### config.mk
export PLATFORM = asap7
export DESIGN_NAME = alu_req_master
export DESIGN_NICKNAME = d
export VERILOG_FILES = /design/src/rtl/alu_req_pkg.sv /design/src/rtl/alu_cmd_fifo.sv /design/src/rtl/alu_req_master.sv
export SDC_FILE = /design/constraint.sdc
export NUM_CORES = 1
export LEC_CHECK = 0
export BUFFER_PORTS_ARGS = -buffer_cell BUFx4_ASAP7_75t_R
export CORE_MARGIN = 1
export CORE_UTILIZATION = 53
export CORNER = WC
export CTS_CLUSTER_DIAMETER = 10
export DETAILED_ROUTE_END_ITERATION = 8
export HOLD_SLACK_MARGIN = 10.0
export PLACE_DENSITY = 0.89
export SETUP_SLACK_MARGIN = 30.0
export SLEW_MARGIN = 10
export SYNTH_ARGS = -nofsm -noshare
export SYNTH_HDL_FRONTEND = slang
export SYNTH_SLANG_ARGS = --single-unit
### constraint.sdc
# times in ps, capacitances in fF
create_clock -name clk -period 360 [get_ports clk]
set_input_delay 90 -clock clk [delete_from_list [all_inputs] [get_ports clk]]
set_output_delay 90 -clock clk [all_outputs]
set_load 5 [all_outputs]
### src/rtl/alu_req_pkg.sv
// Shared types and the ALU reference function for the ALU request master.
// Holds the default widths, opcode map, command struct and FSM state encoding.
package alu_req_pkg;

    localparam int WIDTH = 16;
    localparam int OP_W  = 3;

    typedef enum logic [OP_W-1:0] {
        ADD = 3'b000,
        SUB = 3'b001,
        AND = 3'b010,
        OR  = 3'b011,
        XOR = 3'b100
    } alu_op_e;

    typedef struct packed {
        logic [WIDTH-1:0] a;
        logic [WIDTH-1:0] b;
        logic [OP_W-1:0]  op;
    } alu_cmd_t;

    typedef enum logic [1:0] {
        ST_IDLE  = 2'd0,
        ST_DRIVE = 2'd1,
        ST_RESP  = 2'd2
    } state_e;

    // Unused opcodes (101-111) yield zero; add/sub wrap with no carry.
    function automatic logic [WIDTH-1:0] alu_ref(input logic [WIDTH-1:0] a,
                                                 input logic [WIDTH-1:0] b,
                                                 input logic [OP_W-1:0]  op);
        logic [WIDTH-1:0] r;
        case (op)
            ADD:     r = a + b;
            SUB:     r = a - b;
            AND:     r = a & b;
            OR:      r = a | b;
            XOR:     r = a ^ b;
            default: r = '0;
        endcase
        return r;
    endfunction

endpackage

### src/rtl/alu_cmd_fifo.sv
// Synchronous command FIFO with registered occupancy count.
// A push while full is dropped even if a pop happens in the same cycle.
module alu_cmd_fifo
    import alu_req_pkg::*;
#(
    parameter type T     = alu_cmd_t,
    parameter int  DEPTH = 4
) (
    input  logic                       clk,
    input  logic                       rst,
    input  logic                       push,
    input  T                           wdata,
    input  logic                       pop,
    output T                           rdata,
    output logic                       full,
    output logic                       empty,
    output logic [$clog2(DEPTH+1)-1:0] count
);

    localparam int AW = $clog2(DEPTH);
    localparam int CW = $clog2(DEPTH+1);

    T               mem [DEPTH];
    logic [AW-1:0]  wr_ptr;
    logic [AW-1:0]  rd_ptr;
    logic           do_push;
    logic           do_pop;

    assign full    = (count == CW'(DEPTH));
    assign empty   = (count == '0);
    assign do_push = push && !full;
    assign do_pop  = pop && !empty;
    assign rdata   = mem[rd_ptr];

    always_ff @(posedge clk) begin
        if (do_push) mem[wr_ptr] <= wdata;
    end

    // DEPTH is a power of two, so the pointers wrap naturally.
    always_ff @(posedge clk or posedge rst) begin
        if (rst) begin
            wr_ptr <= '0;
            rd_ptr <= '0;
            count  <= '0;
        end else begin
            if (do_push) wr_ptr <= wr_ptr + 1'b1;
            if (do_pop)  rd_ptr <= rd_ptr + 1'b1;
            case ({do_push, do_pop})
                2'b10:   count <= count + 1'b1;
                2'b01:   count <= count - 1'b1;
                default: count <= count;
            endcase
        end
    end

endmodule

### src/rtl/alu_req_master.sv
// Buffers ALU commands, drives them to the ALU one at a time, returns results in order.
// Optional build macro ALU_SELFCHECK_EN adds a reference check feeding rsp_mismatch.
module alu_req_master
    import alu_req_pkg::*;
#(
    parameter int WIDTH      = alu_req_pkg::WIDTH,
    parameter int OP_W       = alu_req_pkg::OP_W,
    parameter int FIFO_DEPTH = 4
) (
    input  logic             clk,
    input  logic             rst,
    input  logic             cmd_valid,
    output logic             cmd_ready,
    input  logic [WIDTH-1:0] cmd_a,
    input  logic [WIDTH-1:0] cmd_b,
    input  logic [OP_W-1:0]  cmd_op,
    output logic [WIDTH-1:0] alu_a,
    output logic [WIDTH-1:0] alu_b,
    output logic [OP_W-1:0]  alu_op,
    input  logic [WIDTH-1:0] alu_result,
    output logic             rsp_valid,
    input  logic             rsp_ready,
    output logic [WIDTH-1:0] rsp_result,
    output logic [OP_W-1:0]  rsp_op,
    output logic             rsp_mismatch,
    output logic             busy
);

    // Handshakes: a transfer happens on a rising edge where valid && ready;
    // the source holds its payload stable while valid is high and ready is low.

    typedef struct packed {
        logic [WIDTH-1:0] a;
        logic [WIDTH-1:0] b;
        logic [OP_W-1:0]  op;
    } cmd_t;

    state_e                        state;
    cmd_t                          push_cmd;
    cmd_t                          head;
    logic                          fifo_full;
    logic                          fifo_empty;
    logic [$clog2(FIFO_DEPTH+1)-1:0] fifo_count;
    logic                          push;
    logic                          pop;
    logic                          mismatch_d;

    assign push_cmd  = '{a: cmd_a, b: cmd_b, op: cmd_op};
    assign cmd_ready = !fifo_full;
    assign push      = cmd_valid && cmd_ready;
    assign pop       = (state == ST_IDLE) && !fifo_empty;
    assign busy      = (state != ST_IDLE) || !fifo_empty;

    alu_cmd_fifo #(
        .T     (cmd_t),
        .DEPTH (FIFO_DEPTH)
    ) u_fifo (
        .clk   (clk),
        .rst   (rst),
        .push  (push),
        .wdata (push_cmd),
        .pop   (pop),
        .rdata (head),
        .full  (fifo_full),
        .empty (fifo_empty),
        .count (fifo_count)
    );

`ifdef ALU_SELFCHECK_EN
    logic [WIDTH-1:0] expected;
    assign expected   = alu_ref(alu_a, alu_b, alu_op);
    assign mismatch_d = (alu_result != expected);
`else
    assign mismatch_d = 1'b0;
`endif

    // DRIVE lasts exactly one cycle so the combinational ALU settles before capture.
    always_ff @(posedge clk or posedge rst) begin
        if (rst) begin
            state        <= ST_IDLE;
            alu_a        <= '0;
            alu_b        <= '0;
            alu_op       <= '0;
            rsp_valid    <= 1'b0;
            rsp_result   <= '0;
            rsp_op       <= '0;
            rsp_mismatch <= 1'b0;
        end else begin
            case (state)
                ST_IDLE: begin
                    if (!fifo_empty) begin
                        alu_a  <= head.a;
                        alu_b  <= head.b;
                        alu_op <= head.op;
                        state  <= ST_DRIVE;
                    end
                end
                ST_DRIVE: begin
                    rsp_result   <= alu_result;
                    rsp_op       <= alu_op;
                    rsp_mismatch <= mismatch_d;
                    rsp_valid    <= 1'b1;
                    state        <= ST_RESP;
                end
                ST_RESP: begin
                    if (rsp_ready) begin
                        rsp_valid    <= 1'b0;
                        rsp_mismatch <= 1'b0;
                        state        <= ST_IDLE;
                    end
                end
                default: state <= ST_IDLE;
            endcase
        end
    end

endmodule

==> metrics.txt, run 1 <==
Logic pwr share=0.569; Die Y=18.0 um; TritonCTS Buffers=25; Gate Count Post-Synth=1018; HP Class=in2async; Synth area leaders=DFFHQNx1 (30%), DFFASRHQNx1 (18%), OA211x2 (6.5%), INVx1 (5.5%), AO21x1 (5.4%); Area growth syn-to-layout=36.3%; CP Class=reg2out; largest net degree at the start of global routing=38; max cap viols=0; Clock Sinks=204; post-synth cell types=29; failing checks=negative setup slack; first-pass GRT wire length=4.52 mm; Internal=2.44 mW; Arrival @ worst endpoint=385 ps; asr flop ratio synth=0.314; Synth Cell Area=135 um2; Least-Margin Pin Slew=176 ps; r2r endpoint=u_fifo.mem[2][15]$_DFFE_PP_; Critical path buffers and inverters=2; type of origin of the critical path=flip-flop; DRC=0; most common cell in the netlist=INVx1; gr ovfl total=0; DR iter-0 viols=292; Vias=10700; Worst path slowest cell=DFFASRHQNx1; pwr dens=20600 mW/mm2; total track usage=0.106; Synth top area share=0.302; vias per inst=7.18; Setup TNS Final=-11675 ps; simple-gate share of the synthesized area=0.188; core area=249 um2; RSZ-0062 raised after global routing=true; Layout Cells excl Fill=1494; Main synth FF type=DFFHQNx1; maximum fanout along the worst path=3; Worst setup startpoint=u_fifo.count[0]$_DFFE_PP0P_; Pleak=2360 nW; detailed placer's ending HPWL=1.81 mm; FF-to-FF Start=u_fifo.count[1]$_DFFE_PP0P_; CP top delay family=flip-flops; CTS H-Tree Depth=1; commonest cells in the netlist=INVx1 (169), DFFHQNx1 (140), AO21x1 (83), OA211x2 (75), NOR2x1 (73); Routed Antenna Nets=0; final net count=1416; setup ws final=-115 ps; post-synthesis compound-gate area fraction=0.208; fin crit share=1.32; Adder-Cell Fraction of Synth Area=0; vias in the first global route=9256; die width=18.0 um; Final Setup Violations=238; # diodes=0; placed cells=1282; drt first pass iters=4; CP max stage delay=117 ps; clock-pin slew on the worst setup and hold paths=23 ps; Data required, critical path=270 ps; IO Pins=113; worst-skew pair later-pin latency=141 ps; layout cell share with drive strength beyond 1=0.496; Worst setup EP type=output pin; starting density of the core=0.542; die area=323 um2; pins over their slew limit=0; Sw Pwr=1.35 mW; FP Rows=58; status=finished with violations; worst setup path end=busy; Root Driver=BUFx4; Yosys warnings=1; syn avg cell area=0.133 um2; Slew HR=0.450; drt total wl=3.60 mm; xor and xnor area share after synthesis=0.00593; area leader, netlist=DFFHQNx1; cells on worst reg2reg path=8; #FFs+latches synth=204; Period minus WS final=475 ps; sequential share of the synthesized area=0.482; Port Buf Inserts=111; FF-to-FF setup slack=-78 ps; Clk pwr share=0.113; Max Fclk=2110 MHz; Setup Skew=10.6 ps; CP Cell Sequence=AND3x4 -> AND2x4 -> INVx3 -> BUFx6f; worst IR drop on VDD=0.0102 V; Sequential Power Share=0.318; sw frac=0.357; Final Hold Vio Count=0; final core occ=0.738; CTS tree=done; largest family of logic cells by synthesized area=compound AO/OA/AOI/OAI gates; CTS max path bufs=3; routability cong.=0.558; routed wire length per instance=2.41 um; critical path depth=4
metal layers:
metal	vias to the layer above	global-route usage	routed length, um	part of all wire
M4	151	0.0210	432	0.12
M2	5770	0.229	1080	0.30
M7	-	0	0	0
M6	0	0	0	0
M1	3930	-	-	-
M3	878	0.240	1930	0.54
M5	0	0.0241	159	0.044
tightest hold or removal path: stages:
cell and delay [ps]:
BUFx2 23, BUFx4 38, INVx3 54
cell usage in the layout (no fill, tap or decap), types with 57 or more instances in the layout:
master       instances
AND3x1              71
AO21x1              83
AO21x2              60
BUFx2              118
BUFx4               59
BUFx6f             106
DFFASRHQNx1         64
DFFHQNx1           140
INVx1              133
NAND2x1             72
NOR2x2              68
OA211x2             75
OR3x1               57
TIEHIx1             64
registers in the layout, summed over array words and instances, names as in the netlist:
signal         count
u_fifo.mem       140
state              2
u_fifo.wr_ptr      2
rsp_result        16
rsp_valid          1
alu_b             16
alu_op             3
rsp_op             3
u_fifo.rd_ptr      2
u_fifo.count       3
alu_a             16
how the worst min path moves through the flow:
stage,from,end,cells past startpoint
finish,rst,alu_b[1]$_DFFE_PP0P_,3
global placement,rsp_valid$_DFFE_PP0P_,rsp_valid$_DFFE_PP0P_,1
detailed placement,rsp_valid$_DFFE_PP0P_,rsp_valid$_DFFE_PP0P_,1
CTS,rst,alu_b[1]$_DFFE_PP0P_,3
floorplan,rsp_valid$_DFFE_PP0P_,rsp_valid$_DFFE_PP0P_,1
global route,rst,alu_b[1]$_DFFE_PP0P_,3
stage by stage:
stage          instance area [um2]  power [mW]  setup slack [ps]  hold slack, ps
4_1_cts                        172        3.46              -113            17.9
2_1_floorplan                  144        2.64             -25.0            86.4
6_report                       184        3.79              -115            18.1
3_3_place_gp                   154        2.80             -5.90            89.5
3_5_place_dp                   154        2.83             -10.1            91.4
5_1_grt                        184        3.89              -128            13.3
layout make-up:
class | instances | area, um2
fillers | 874 | 65.3
tie cells | 65 | 2.84
repair inverters | 6 | 0.831
inverters | 170 | 8.15
clock inverters | 1 | 0.0437
multi-input cells | 567 | 58.5
clock buffers | 43 | 6.09
flip-flops and latches | 204 | 65.1
well taps | 116 | 3.38
repair buffers | 322 | 39.3
power by group through the flow:
stage / registers (mW) / clock network [mW] / logic (mW)
finish: 1.21 / 0.430 / 2.16
global placement: 1.20 / 0 / 1.60
detailed placement: 1.20 / 0 / 1.63
global route: 1.22 / 0.446 / 2.22
floorplan: 1.19 / 0 / 1.46
CTS: 1.19 / 0.424 / 1.85
logic make-up (layout without fill, tap and decap cells):
logic type,Yosys count,in the layout
xor+xnor,5,5
simple gates,285,286
compound gates,276,276
buf+inv,246,542
other cells,2,65
flops,204,204
timing repair:
item	4_1_cts	5_1_grt
pin swaps	16	20
endpoints found under the hold margin	95	0
setup endpoints to repair	256	259
gates cloned	9	25
resized for setup	171	159
setup buffers	49	48
hold buffers	37	0
No activity file was read; power rests on OpenSTA's default activity.
==> run 2, diff against run 1 <==
--- a/config.mk
+++ b/config.mk
@@ -13,7 +13,6 @@
 export DETAILED_ROUTE_END_ITERATION = 8
 export HOLD_SLACK_MARGIN = 10.0
 export PLACE_DENSITY = 0.89
-export SETUP_SLACK_MARGIN = 30.0
 export SLEW_MARGIN = 10
 export SYNTH_ARGS = -nofsm -noshare
 export SYNTH_HDL_FRONTEND = slang
==> metrics.txt, run 2 (synthesis results as in run 1) <==
status=finished with violations; failing checks=negative setup slack; Final Setup Violations=238 (unchanged); Vias=10800 (+0.83%); worst-skew pair later-pin latency=144 ps (+3 ps); core area=249 um2 (unchanged); worst IR drop on VDD=0.00871 V (-14%); pwr dens=20400 mW/mm2 (-0.78%); Period minus WS final=477 ps (+2.58 ps); final core occ=0.732 (-0.00649); Worst setup startpoint=u_fifo.count[0]$_DFFE_PP0P_; Arrival @ worst endpoint=387 ps (+3 ps); CTS tree=done; Setup TNS Final=-16268 ps (-4592 ps); DR iter-0 viols=263 (-9.9%); Data required, critical path=270 ps (about the same); most flop-heavy register=u_fifo.mem; first-pass GRT wire length=4.74 mm (+4.8%); Max Fclk=2090 MHz (-0.54%); Least-Margin Pin Slew=152 ps (-23.7 ps); Worst setup EP type=output pin; IO Pins=113 (unchanged); Pleak=2300 nW (-2.5%); vias in the first global route=9477 (+2.4%); Final Hold Vio Count=0 (unchanged); maximum fanout along the worst path=3 (unchanged); detailed placer's ending HPWL=1.86 mm (+2.9%); Setup Skew=13.5 ps (+2.93 ps); routed wire length per instance=2.34 um (-2.8%); largest net degree at the start of global routing=28 (-26%); Power, Total=3.73 mW (-1.7%); DRC=0 (unchanged); clock-pin slew on the worst setup and hold paths=22 ps (about the same); TritonCTS Buffers=25 (unchanged); drt first pass iters=4 (unchanged); drt total wl=3.52 mm (-2.4%); number of flip-flops under the largest register name=140 (unchanged); total track usage=0.112 (+0.00551); Port Buf Inserts=111 (unchanged); Area growth syn-to-layout=35.1%; gr ovfl total=0 (unchanged); HP Class=in2reg; Hold Startpoint=rsp_ready; starting density of the core=0.542 (unchanged); pins over their slew limit=0 (unchanged); # diodes=0 (unchanged); FP Rows=58 (unchanged); vias per inst=7.21 (+0.43%); CP Class=reg2out; final net count=1420 (+0.28%); FF-to-FF Start=u_fifo.count[0]$_DFFE_PP0P_; die area=323 um2 (unchanged); setup ws final=-117 ps (-2.58 ps); Die Y=18.0 um (unchanged); max cap viols=0 (unchanged); type of origin of the critical path=flip-flop; most frequent cells in the layout=DFFHQNx1 (140), BUFx2 (136), INVx1 (126); layout cell share with drive strength beyond 1=0.488 (-0.00793); Clock Sinks=204 (unchanged); die width=18.0 um (unchanged); fin crit share=1.33 (+0.00717); CTS max path bufs=3 (unchanged); Routed Antenna Nets=0 (unchanged); RSZ-0062 raised after global routing=true; Root Driver=BUFx4; commonest non-fill, non-tap cell in the layout=DFFHQNx1; Slew HR=0.524 (+0.0742); CTS H-Tree Depth=1 (unchanged); routability cong.=0.555 (-0.43%)
## run 2: timing repair
| item | in CTS | in global routing |
|---|---|---|
| gates cloned | 19 | 10 |
| resized for setup | 199 | 155 |
| pin swaps | 7 | 27 |
| endpoints found under the setup margin | 172 | 249 |
| hold buffers | 38 | 0 |
| hold endpoints to repair | 91 | 0 |
| setup buffers | 46 | 52 |
## run 2: power breakdown
group / internal [mW] / leakage, nW / switching, mW
logic: 1.17 / 1610 / 0.946
clock network: 0.227 / 104 / 0.186
registers: 1.01 / 586 / 0.184
## run 2: worst max-delay path, stage by stage, from the launching register on
cell and delay [ps]:
DFFASRHQNx1 117, AND3x4 60, AND2x4 30, INVx2 10
BUFx6f 26
## run 2: final timing paths
path | to | slack (ps) | depth (start not counted)
setup / recovery | busy | -117 | 4
hold / removal | state[1]$_DFFE_PP0P_ | 19 | 4
setup reg to reg | u_fifo.mem[3][17]$_DFFE_PP_ | -108 | 10
hold reg to reg | u_fifo.mem[2][1]$_DFFE_PP_ | 95 | 2
max in group asynchronous | alu_a[13]$_DFFE_PP0P_ | 196 | 5
min in group asynchronous | u_fifo.rd_ptr[0]$_DFFE_PP0P_ | 32 | 4
## run 2: cell type report
| type | count | area [um2] |
|---|---|---|
| tie | 65 | 2.84 |
| multi-input combinational | 567 | 57.2 |
| inverter | 170 | 8.22 |
| tap | 116 | 3.38 |
| clock buffer | 44 | 5.82 |
| sequential | 204 | 65.1 |
| clock inverter | 2 | 0.146 |
| timing repair buffer | 332 | 39.9 |
| fill | 900 | 66.9 |
## run 2: stage by stage
step                cells  hold WS (ps)  instance area, um2  setup slack [ps]
floorplan            1081          86.4                 139             -25.0
global placement     1298          89.3                 152             -4.62
detailed placement   1298          90.5                 152             -12.1
CTS                  1447          18.2                 172              -126
global route         1500          13.3                 183              -133
finish               1500          19.3                 183              -117
## run 2: routing by layer
metal,wire (um),track usage,share of wire
M3,1830,0.242,0.52
M6,1,0,0.00028
M4,509,0.0255,0.14
M7,1,0,0.00028
M5,129,0.0207,0.037
M2,1040,0.255,0.30
==> run 3, diff against run 2 <==
--- a/config.mk
+++ b/config.mk
@@ -13,6 +13,7 @@
 export DETAILED_ROUTE_END_ITERATION = 8
 export HOLD_SLACK_MARGIN = 10.0
 export PLACE_DENSITY = 0.89
+export SKIP_LAST_GASP = 1
 export SLEW_MARGIN = 10
 export SYNTH_ARGS = -nofsm -noshare
 export SYNTH_HDL_FRONTEND = slang
==> metrics.txt, run 3 (synthesis results as in run 1) <==
worst-skew pair later-pin latency=142 ps (-2 ps); CTS max path bufs=3 (unchanged); detailed placer's ending HPWL=1.86 mm (unchanged); register area=65.1 um2 (unchanged); Final Hold Vio Count=0 (unchanged); total track usage=0.111 (-0.000600); largest net degree at the start of global routing=28 (unchanged); setup ws final=-115 ps (+2.50 ps); vias in the first global route=9554 (+0.81%); pins over their slew limit=0 (unchanged); most used cell, CP=BUFx6f; RSZ-0062 raised after global routing=true; CP Class=reg2out; type of origin of the critical path=flip-flop; vias per inst=7.10 (-1.6%); CTS H-Tree Depth=1 (unchanged); Root Driver=BUFx4; filler cell count=959 (+6.6%); drt total wl=3.24 mm (-7.9%); fin area=177 um2 (-3.1%); status=finished with violations; clock-pin slew on the worst setup and hold paths=23 ps (about the same); routability cong.=0.555 (unchanged); area of the multi-input gates=54.6 um2 (-4.6%); Setup Skew=12.0 ps (-1.50 ps); most flop-heavy register=u_fifo.mem; fin crit share=1.32 (-0.00694); Data required, critical path=270 ps (about the same); DRC=0 (unchanged); FP Rows=58 (unchanged); commonest non-fill, non-tap cell in the layout=DFFHQNx1; Vias=10600 (-2.3%); core area=249 um2 (unchanged); final core occ=0.709 (-0.0229); DR iter-0 viols=216 (-18%); CP Cell Sequence=NAND2x2 -> BUFx6f -> OR2x2 -> BUFx6f; pwr dens=20300 mW/mm2 (-0.66%); Placed Area=152 um2 (unchanged); Worst path slowest cell=DFFASRHQNx1; routed wire length per instance=2.18 um (-7.2%); global routing M4 resource utilization=0.0254 (-0.000121); GRT M3 Usage=0.239 (-0.00269); CTS tree=done; layout cell share with drive strength beyond 1=0.450 (-0.0380); GRT M2 Usage=0.252 (-0.00217); Slew HR=0.554 (+0.0298); Worst setup EP type=output pin; number of flip-flops under the largest register name=140 (unchanged); maximum fanout along the worst path=3 (unchanged); drt first pass iters=4 (unchanged); gr ovfl total=0 (unchanged); max cap viols=0 (unchanged); Period minus WS final=475 ps (-2.50 ps); Port Buf Inserts=111 (unchanged); Arrival @ worst endpoint=385 ps (-3 ps); Die Y=18.0 um (unchanged); worst IR drop on VDD=0.00925 V (+6.3%); die width=18.0 um (unchanged); Final Setup Violations=237 (-0.42%); first-pass GRT wire length=4.72 mm (-0.36%); Area growth syn-to-layout=30.9%; Power, Total=3.59 mW (-3.8%); hold_ws=21.4 ps (+2.07 ps); Routed Antenna Nets=0 (unchanged); most frequent cells in the layout=DFFHQNx1 (140), BUFx2 (138), INVx1 (127); Least-Margin Pin Slew=143 ps (-9.55 ps); final net count=1408 (-0.85%); most used routing layer=M2; Clock Sinks=204 (unchanged); Place WS=-12.1 ps (unchanged); Max Fclk=2110 MHz (+0.53%); die area=323 um2 (unchanged); starting density of the core=0.542 (unchanged); HP Class=in2reg; # diodes=0 (unchanged); IO Pins=113 (unchanged); failing checks=negative setup slack; TritonCTS Buffers=25 (unchanged); Pleak=2170 nW (-5.7%); CP max stage delay=117 ps (about the same)
## run 3: cell count changes in the layout (fill, tap and decap cells not counted)
cell	previous run	this run
BUFx3	15	16
INVx2	42	41
BUFx12f	33	24
BUFx4f	6	8
BUFx2	136	138
INVx1	126	127
BUFx6f	103	95
NOR2x1	26	71
NOR2x2	47	2
## run 3: timing repair
item	in CTS	in global routing
hold buffers	38	0
gates resized for setup	182	73
setup buffers	46	37
setup endpoints to repair	172	249
gates cloned	19	4
pin swaps	5	8
endpoints found under the hold margin	91	0
## run 3: path summary, 6_finish.rpt
kind                                              from                      endpoint  slack (ps)  cells after the start
max                        u_fifo.count[1]$_DFFE_PP0P_                     cmd_ready        -115                      4
min                                          rsp_ready          state[1]$_DFFE_PP0P_          21                      4
max reg2reg                u_fifo.count[1]$_DFFE_PP0P_   u_fifo.mem[3][16]$_DFFE_PP_         -93                      8
min reg2reg                 u_fifo.mem[2][1]$_DFFE_PP_    u_fifo.mem[2][1]$_DFFE_PP_          98                      2
max in group asynchronous                          rst         rsp_op[0]$_DFFE_PP0P_         198                      5
min in group asynchronous                          rst  u_fifo.rd_ptr[0]$_DFFE_PP0P_          34                      4
## run 3: layer usage
layer	part of all wire	vias to the layer above	routed length, um
M7	0	-	0
M6	0	0	0
M5	0.031	0	101
M4	0.14	124	455
M3	0.50	883	1630
M2	0.32	5639	1050
M1	-	3918	-
## run 3: metrics by stage
| step | TNS [ps] | cells |
|---|---|---|
| 2_1_floorplan | -1554 | 1081 |
| 3_3_place_gp | -58.6 | 1298 |
| 3_5_place_dp | -275 | 1298 |
| 4_1_cts | -7481 | 1447 |
| 5_1_grt | -15492 | 1488 |
| 6_report | -13263 | 1488 |
## run 3: worst max-delay path: cells and delay by family, from the launching register on
family,cells,cell delay [ps]
buffers and inverters,2,60
DFF,1,117
and+or+nand+nor,2,66
## run 3: area by class of cell
type,instances,area share
multi-input combinational,567,0.308
tie,65,0.0161
sequential,204,0.368
clock buffer,44,0.0329
inverter,170,0.0464
timing repair buffer,320,0.208
tap,116,0.0191
clock inverter,2,0.000824
## run 3: power by group
group	leakage (nW)	internal, mW	switching (mW)	total (mW)
sequential	586	1.01	0.160	1.17
clock	104	0.227	0.184	0.411
combinational	1480	1.11	0.900	2.01
total	2170	2.34	1.24	3.59
